<file path="src/rtl/camera_window_capture_pkg.sv">
// camera_window_capture_pkg: shared FSM states, decimation codes and quad-decimation helpers
package camera_window_capture_pkg;
   typedef enum logic [1:0] {S_IDLE, S_ARMED, S_CAPTURE, S_FINISH} state_t;
   localparam logic [1:0] DEC_1 = 2'd0, DEC_2 = 2'd1, DEC_4 = 2'd2, DEC_RSV = 2'd3;
   // q is the 2x2-quad index (offset >> 1); keep quads whose index is a multiple of D
   function automatic logic quad_keep(input logic [1:0] dec, input logic [1:0] q);
      return (dec == DEC_1 || dec == DEC_RSV) ? 1'b1 : dec == DEC_2 ? !q[0] : !(|q);
   endfunction
   // distance from the right pixel of a kept quad to the left pixel of the next kept quad
   function automatic logic [2:0] quad_step(input logic [1:0] dec);
      return (dec == DEC_1 || dec == DEC_RSV) ? 3'd1 : dec == DEC_2 ? 3'd3 : 3'd7;
   endfunction
endpackage

</file>
<file path="src/rtl/camera_window_gate.sv">
// camera_window_gate: sensor x/y counters plus window and decimation keep/end-of-line logic
module camera_window_gate
   import camera_window_capture_pkg::*;
#(parameter int CW = 12) (
   input  logic          clock,
   input  logic          reset_n,
   input  logic          line_valid,
   input  logic          frame_valid,
   input  logic          load,
   input  logic          enable,
   input  logic [CW-1:0] x_start,
   input  logic [CW-1:0] y_start,
   input  logic [CW-1:0] width,
   input  logic [CW-1:0] height,
   input  logic [1:0]    decim,
   output logic          keep,
   output logic          eol,
   output logic          lv_fall,
   output logic          fv_rise,
   output logic          fv_fall
);
   logic lv_d, fv_d, unused_lsb;
   logic [CW:0] sx, sy, xs, ys, xe, ye, nx;
   logic [CW-1:1] xs_q, ys_q, w_q, h_q;
   logic [1:0] dec_q, dec;
   logic [2:0] ox, oy;
   // the frame's first pixel can arrive on the load cycle, so bypass the latch then
   assign xs = {1'b0, load ? x_start[CW-1:1] : xs_q, 1'b0};
   assign ys = {1'b0, load ? y_start[CW-1:1] : ys_q, 1'b0};
   assign xe = xs + {1'b0, load ? width[CW-1:1] : w_q, 1'b0};
   assign ye = ys + {1'b0, load ? height[CW-1:1] : h_q, 1'b0};
   assign dec = load ? decim : dec_q;
   assign ox = sx[2:0] - xs[2:0];
   assign oy = sy[2:0] - ys[2:0];
   assign nx = sx + {{(CW-2){1'b0}}, ox[0] ? quad_step(dec) : 3'd1};
   assign keep = enable && line_valid && !sx[CW] && !sy[CW] && sx >= xs && sx < xe &&
                 sy >= ys && sy < ye && quad_keep(dec, ox[2:1]) && quad_keep(dec, oy[2:1]);
   assign eol = nx[CW] || nx >= xe;
   assign lv_fall = lv_d && !line_valid;
   assign fv_rise = frame_valid && !fv_d;
   assign fv_fall = fv_d && !frame_valid;
   assign unused_lsb = ^{x_start[0], y_start[0], width[0], height[0]};
   // counters saturate at 2^CW so an oversize line or frame never wraps back into the window
   always_ff @(posedge clock or negedge reset_n)
      if (!reset_n) begin
         lv_d <= 1'b0;
         fv_d <= 1'b0;
         sx <= '0;
         sy <= '0;
         xs_q <= '0;
         ys_q <= '0;
         w_q <= '0;
         h_q <= '0;
         dec_q <= DEC_1;
      end else begin
         lv_d <= line_valid;
         fv_d <= frame_valid;
         sx <= line_valid ? sx + {{CW{1'b0}}, !sx[CW]} : '0;
         sy <= !frame_valid ? '0 : sy + {{CW{1'b0}}, lv_fall && !sy[CW]};
         if (load) begin
            xs_q <= x_start[CW-1:1];
            ys_q <= y_start[CW-1:1];
            w_q <= width[CW-1:1];
            h_q <= height[CW-1:1];
            dec_q <= decim;
         end
      end
endmodule

</file>
<file path="src/rtl/camera_window_capture.sv">
// camera_window_capture: frame-burst capture FSM and registered windowed pixel output
module camera_window_capture
   import camera_window_capture_pkg::*;
#(parameter int N = 8, parameter int CW = 12, parameter int FW = 8) (
   input  logic          clock,
   input  logic          reset_n,
   input  logic          in_start,
   input  logic          in_stop,
   input  logic [FW-1:0] in_frames,
   input  logic [CW-1:0] in_x_start,
   input  logic [CW-1:0] in_y_start,
   input  logic [CW-1:0] in_width,
   input  logic [CW-1:0] in_height,
   input  logic [1:0]    in_decim,
   input  logic          in_line_valid,
   input  logic          in_frame_valid,
   input  logic [N-1:0]  in_data,
   output logic          out_valid,
   output logic [N-1:0]  out_data,
   output logic [CW-1:0] out_x,
   output logic [CW-1:0] out_y,
   output logic          out_sof,
   output logic          out_eol,
   output logic          out_captured,
   output logic          out_busy,
   output logic [FW-1:0] out_frame_count
);
   state_t state;
   logic start_d, stop_d, stop_seen, line_has;
   logic start_rise, stop_rise, load, active, keep, eol, lv_fall, fv_rise, fv_fall;
   logic [CW-1:0] x_cnt, y_cnt;
   assign start_rise = in_start && !start_d;
   assign stop_rise = in_stop && !stop_d;
   assign load = state == S_ARMED && fv_rise && !stop_rise;
   assign active = load || state == S_CAPTURE;
   assign out_busy = state != S_IDLE;
   camera_window_gate #(.CW(CW)) gate (
      .clock(clock), .reset_n(reset_n), .line_valid(in_line_valid), .frame_valid(in_frame_valid),
      .load(load), .enable(active), .x_start(in_x_start), .y_start(in_y_start), .width(in_width),
      .height(in_height), .decim(in_decim), .keep(keep), .eol(eol), .lv_fall(lv_fall),
      .fv_rise(fv_rise), .fv_fall(fv_fall)
   );
   // burst FSM; edge detectors reset high so a level held through reset is not an edge
   always_ff @(posedge clock or negedge reset_n)
      if (!reset_n) begin
         state <= S_IDLE;
         start_d <= 1'b1;
         stop_d <= 1'b1;
         stop_seen <= 1'b0;
         out_captured <= 1'b0;
         out_frame_count <= '0;
      end else begin
         start_d <= in_start;
         stop_d <= in_stop;
         out_captured <= 1'b0;
         case (state)
            S_IDLE: if (start_rise) begin
               state <= S_ARMED;
               out_frame_count <= '0;
               stop_seen <= 1'b0;
            end
            S_ARMED: state <= stop_rise ? S_IDLE : fv_rise ? S_CAPTURE : S_ARMED;
            S_CAPTURE: begin
               if (stop_rise) stop_seen <= 1'b1;
               if (fv_fall) begin
                  state <= S_FINISH;
                  out_captured <= 1'b1;
                  out_frame_count <= out_frame_count + 1'b1;
               end
            end
            default: state <= (stop_seen || stop_rise || (in_frames != '0 && out_frame_count == in_frames))
                              ? S_IDLE : S_ARMED;
         endcase
      end
   // output register and output-image coordinates; coordinates restart outside a captured frame
   always_ff @(posedge clock or negedge reset_n)
      if (!reset_n) begin
         out_valid <= 1'b0;
         out_data <= '0;
         out_x <= '0;
         out_y <= '0;
         out_sof <= 1'b0;
         out_eol <= 1'b0;
         x_cnt <= '0;
         y_cnt <= '0;
         line_has <= 1'b0;
      end else begin
         out_valid <= keep;
         out_sof <= keep && x_cnt == '0 && y_cnt == '0;
         out_eol <= keep && eol;
         if (keep) begin
            out_data <= in_data;
            out_x <= x_cnt;
            out_y <= y_cnt;
         end
         x_cnt <= (!active || lv_fall) ? '0 : x_cnt + {{(CW-1){1'b0}}, keep};
         y_cnt <= !active ? '0 : y_cnt + {{(CW-1){1'b0}}, lv_fall && line_has};
         line_has <= active && !lv_fall && (line_has || keep);
      end
endmodule

</file>
<file path="config.mk">
export PLATFORM = ihp-sg13g2
export DESIGN_NAME = camera_window_capture
export DESIGN_NICKNAME = d
export VERILOG_FILES = /design/src/rtl/camera_window_capture_pkg.sv /design/src/rtl/camera_window_gate.sv /design/src/rtl/camera_window_capture.sv
export SDC_FILE = /design/constraint.sdc
export NUM_CORES = 1
export LEC_CHECK = 0
export BUFFER_PORTS_ARGS = -buffer_cell sg13g2_buf_2
export CAP_MARGIN = 10
export CORE_ASPECT_RATIO = 0.75
export CORE_MARGIN = 20
export CORE_UTILIZATION = 54
export CTS_CLUSTER_DIAMETER = 200
export CTS_CLUSTER_SIZE = 8
export DETAILED_ROUTE_END_ITERATION = 10
export GPL_TIMING_DRIVEN = 0
export HOLD_SLACK_MARGIN = 0.06
export PLACE_DENSITY_LB_ADDON = 0.25
export SLEW_MARGIN = 10
export SYNTH_ARGS = -nofsm -noshare
export SYNTH_HDL_FRONTEND = slang
export SYNTH_HIERARCHICAL = 1
export SYNTH_SLANG_ARGS = --single-unit
</file>
<file path="constraint.sdc">
create_clock -name clock -period 3.5 [get_ports clock]
set_input_delay 0.7 -clock clock [delete_from_list [all_inputs] [get_ports clock]]
set_output_delay 0.7 -clock clock [all_outputs]
set_load 0.1 [all_outputs]
</file>
==> flow_metrics.py <==
metrics = {
    "worst_setup_path": {
        "cp_slowest_cell": "and3_2",
        "r2r_end": "x_cnt[2]",
        "cp.required_ns": 3.72,
        "cpMostUsedCell": "buf_16",
        "critical_path_class": "input port to register",
        "worstPathArrival_ns": 4.21,
        "cp_max_fo": 6,
        "critPathMaxStageDelay_ns": 0.18,
        "r2r_slack_ns": -0.18,
        "crit_path_start_kind": "input port",
        "cp-end-kind": "register",
        "worst-r2r-cell-count": 32,
        "reg2reg_from": "gate/fv_d",
    },
    "cts": {
        "cts_htree_levels": 5,
        "cts_max_path_buffers": 3,
        "numCtsBuffers": 49,
        "cts_tree": "built",
        "clk_latency_ns": 0.37,
        "cts_root_buf": "buf_8",
        "cts.sinks": 148,
        "clkTransAtPathRegs_ns": 0.02,
    },
    "power_and_ir_drop": {
        "power.density_nw_per_um2": 369.6,
        "p_leak_nw": 763.5,
        "ir_drop_v": 0.01387,
    },
    "worst_hold_path": {
        "holdPathEnd": "stop_seen",
        "holdCritStartpoint": "stop_seen",
        "holdPathStages": 2,
        "min_path_type": "register to register",
    },
    "placement": {
        "hpwl_mm": 27.27,
        "gp_congestion": 0.5318,
        "io_buffers": 112,
        "dp_slack_ns": -2.472,
        "place_area_um2": 18660,
        "dp_cells": 1244,
    },
    "outcome": {
        "violations": "max-fanout violations, negative setup slack",
        "status": "finished with violations",
    },
    "synth": {
        "ys_seq_elements": 148,
        "synth_top_cell_area_share": 0.4237,
        "synthFlopType": "dfrbpq_1",
        "synth_seq_area_share": 0.4237,
        "syn_nets": 1147,
        "synth_area_leaders": "dfrbpq_1, mux2_1, xnor2_1, nor2_1, o21ai_1",
        "synthMostInstantiatedCell": "dfrbpq_1",
        "netlist_instances": 1075,
        "ys.warnings.count": 4,
        "synth.avg_cell_area_um2": 15.92,
        "synth_cell_types": 36,
        "netlist_area_um2": 17110,
        "yosys.area.top_type": "dfrbpq_1",
        "synthTopCellsByCount": "dfrbpq_1, nor2_1, nand2_1, mux2_1, xnor2_1",
    },
    "timing": {
        "skew_ns": 0.007485,
        "hold_violations": 0,
        "worstMarginPinSlew_ns": 0.3668,
        "fin_ws_ns": -0.4920,
        "slew_headroom": 0.8537,
        "drv_fanout": 1,
        "rsz0062_at_grt": "true",
        "timing.final.crit_share": 1.141,
        "setup_viol": 47,
        "tns_ns": -18.23,
        "min_period_ns": 3.992,
        "fmax_mhz": 250.5,
        "maxSlewViolCount": 0,
    },
    "global_route": {
        "gr-total-overflow": 0,
        "grt_pass1_wl_mm": 57.62,
        "grt_max_degree": 17,
        "grt_pass1_vias": 8560,
        "antenna_found_initial": 0,
        "grt_use_total": 0.1026,
    },
    "cells_and_area": {
        "antenna_cells": 0,
        "drive_gt1_frac": 0.2144,
        "multiInputGateArea_um2": 8903,
        "fin_area_um2": 21830,
        "fillerInstances": 1377,
        "fin_cells": 1376,
        "nNetsFinal": 1438,
        "seqCellArea_um2": 7250,
        "syn2layout_area_growth_pct": 27.57,
    },
    "routing": {
        "first_iter_violations": 501,
        "drt_wl_total_mm": 38.39,
        "vias_per_cell": 6.379,
        "drc_errors": 0,
        "num_vias": 8777,
        "dr.pass1.iters": 8,
        "detail-route-antenna-nets": 0,
        "wire_per_inst_um": 27.90,
    },
    "floorplanning": {
        "rows": 40,
        "die_area_um2": 47680,
        "initial_core_util": 0.5522,
        "io_pins": 117,
        "die_width_um": 245.6,
        "nWellTaps": 0,
        "core-area_um2": 30990,
        "die_h_um": 194.2,
    },
    "run": {
        "maxCapViolCount": 0,
    },
}
## where the power goes
group / internal (W) / switching [W] / total [W]
Combinational: 0.00142 / 0.00186 / 0.00328
Clock: 0.00136 / 0.000627 / 0.00199
Sequential: 0.00269 / 0.000109 / 0.00280
Total: 0.00547 / 0.00259 / 0.00807
## critical path: cells and delay by family
family / cells / cell delay, ns
compound gates: 7 / 0.79
buf+inv: 15 / 1.16
mux: 1 / 0.17
xor+xnor: 3 / 0.37
simple gates: 8 / 1.00
## final cells by class
cell class,count,share of cell area
Multi-Input combinational cell,801,0.4078
Clock buffer,49,0.06890
Clock inverter,12,0.002992
Buffer,61,0.04139
Inverter,58,0.01587
Sequential cell,148,0.3321
Timing Repair Buffer,247,0.1309
## worst max-delay path by stage
stage / depth (start not counted) / slack, ns / startpoint / end
floorplan: 25 / -0.21 / in_frame_valid / x_cnt[10]
global placement: 27 / -1.13 / in_frame_valid / x_cnt[10]
detailed placement: 31 / -2.47 / in_frame_valid / out_y[7]
CTS: 33 / -0.32 / in_frame_valid / x_cnt[10]
global route: 34 / -0.65 / in_frame_valid / out_sof
finish: 34 / -0.49 / in_frame_valid / x_cnt[2]
## cell usage in the layout, fill, tap and decap left out, drive strengths merged
cell	count
buf	357
and3	8
a21oi	58
o21ai	68
nor3	43
nor2	115
or3	6
xnor2	71
a221oi	22
dfrbpq	148
mux2	76
nand4	24
or2	11
xor2	41
nor2b	14
nand2b	17
nand3	31
and2	43
inv	70
a22oi	19
and4	8
nor4	20
a21o	21
nand2	77
nand3b	8
## repair_timing
item	4_1_cts	5_1_grt
gates resized for setup	78	48
hold buffers	0	0
endpoints found under the setup margin	50	48
setup buffers	56	26
pin swaps	31	35
endpoints found under the hold margin	0	0
## metal layers
| layer | GRT usage | vias to the layer above | wire (µm) |
|---|---|---|---|
| Metal5 | 0 | - | 0 |
| Metal4 | 0.0004748 | 0 | 1350 |
| Metal3 | 0.1625 | 271 | 16630 |
| Metal2 | 0.2600 | 4085 | 20410 |
| Metal1 | - | 4421 | - |
## cells by family after synthesis
logic type	share of synthesized area
XOR/XNOR	0.09500
flip-flops	0.4237
AO/OA/AOI/OAI	0.1156
AND/OR/NAND/NOR	0.2186
multiplexers	0.08100
buffers and inverters	0.06605
## metrics by stage
| step | util | hold WS (ns) | total power [W] |
|---|---|---|---|
| after floorplan | - | 0.2797 | 0.005018 |
| after global placement | 0.5889 | 0.2846 | 0.005534 |
| after detailed placement | 0.6023 | 0.3046 | 0.005644 |
| after CTS | 0.6877 | 0.3113 | 0.007897 |
| after global routing | 0.7045 | 0.3270 | 0.008451 |
| final | 0.7045 | 0.3072 | 0.008068 |
## registers in the layout, summed over array words and instances (netlist names), 2 cells and up
name and cells:
gate/sx 13, y_cnt 12, gate/dec_q 2, gate/xs_q 11
x_cnt 12, gate/sy 13, gate/w_q 11, gate/h_q 11
out_y 12, out_frame_count 8, state 2, out_data 8
out_x 12, gate/ys_q 11
No activity file was read; power rests on OpenSTA's default activity.
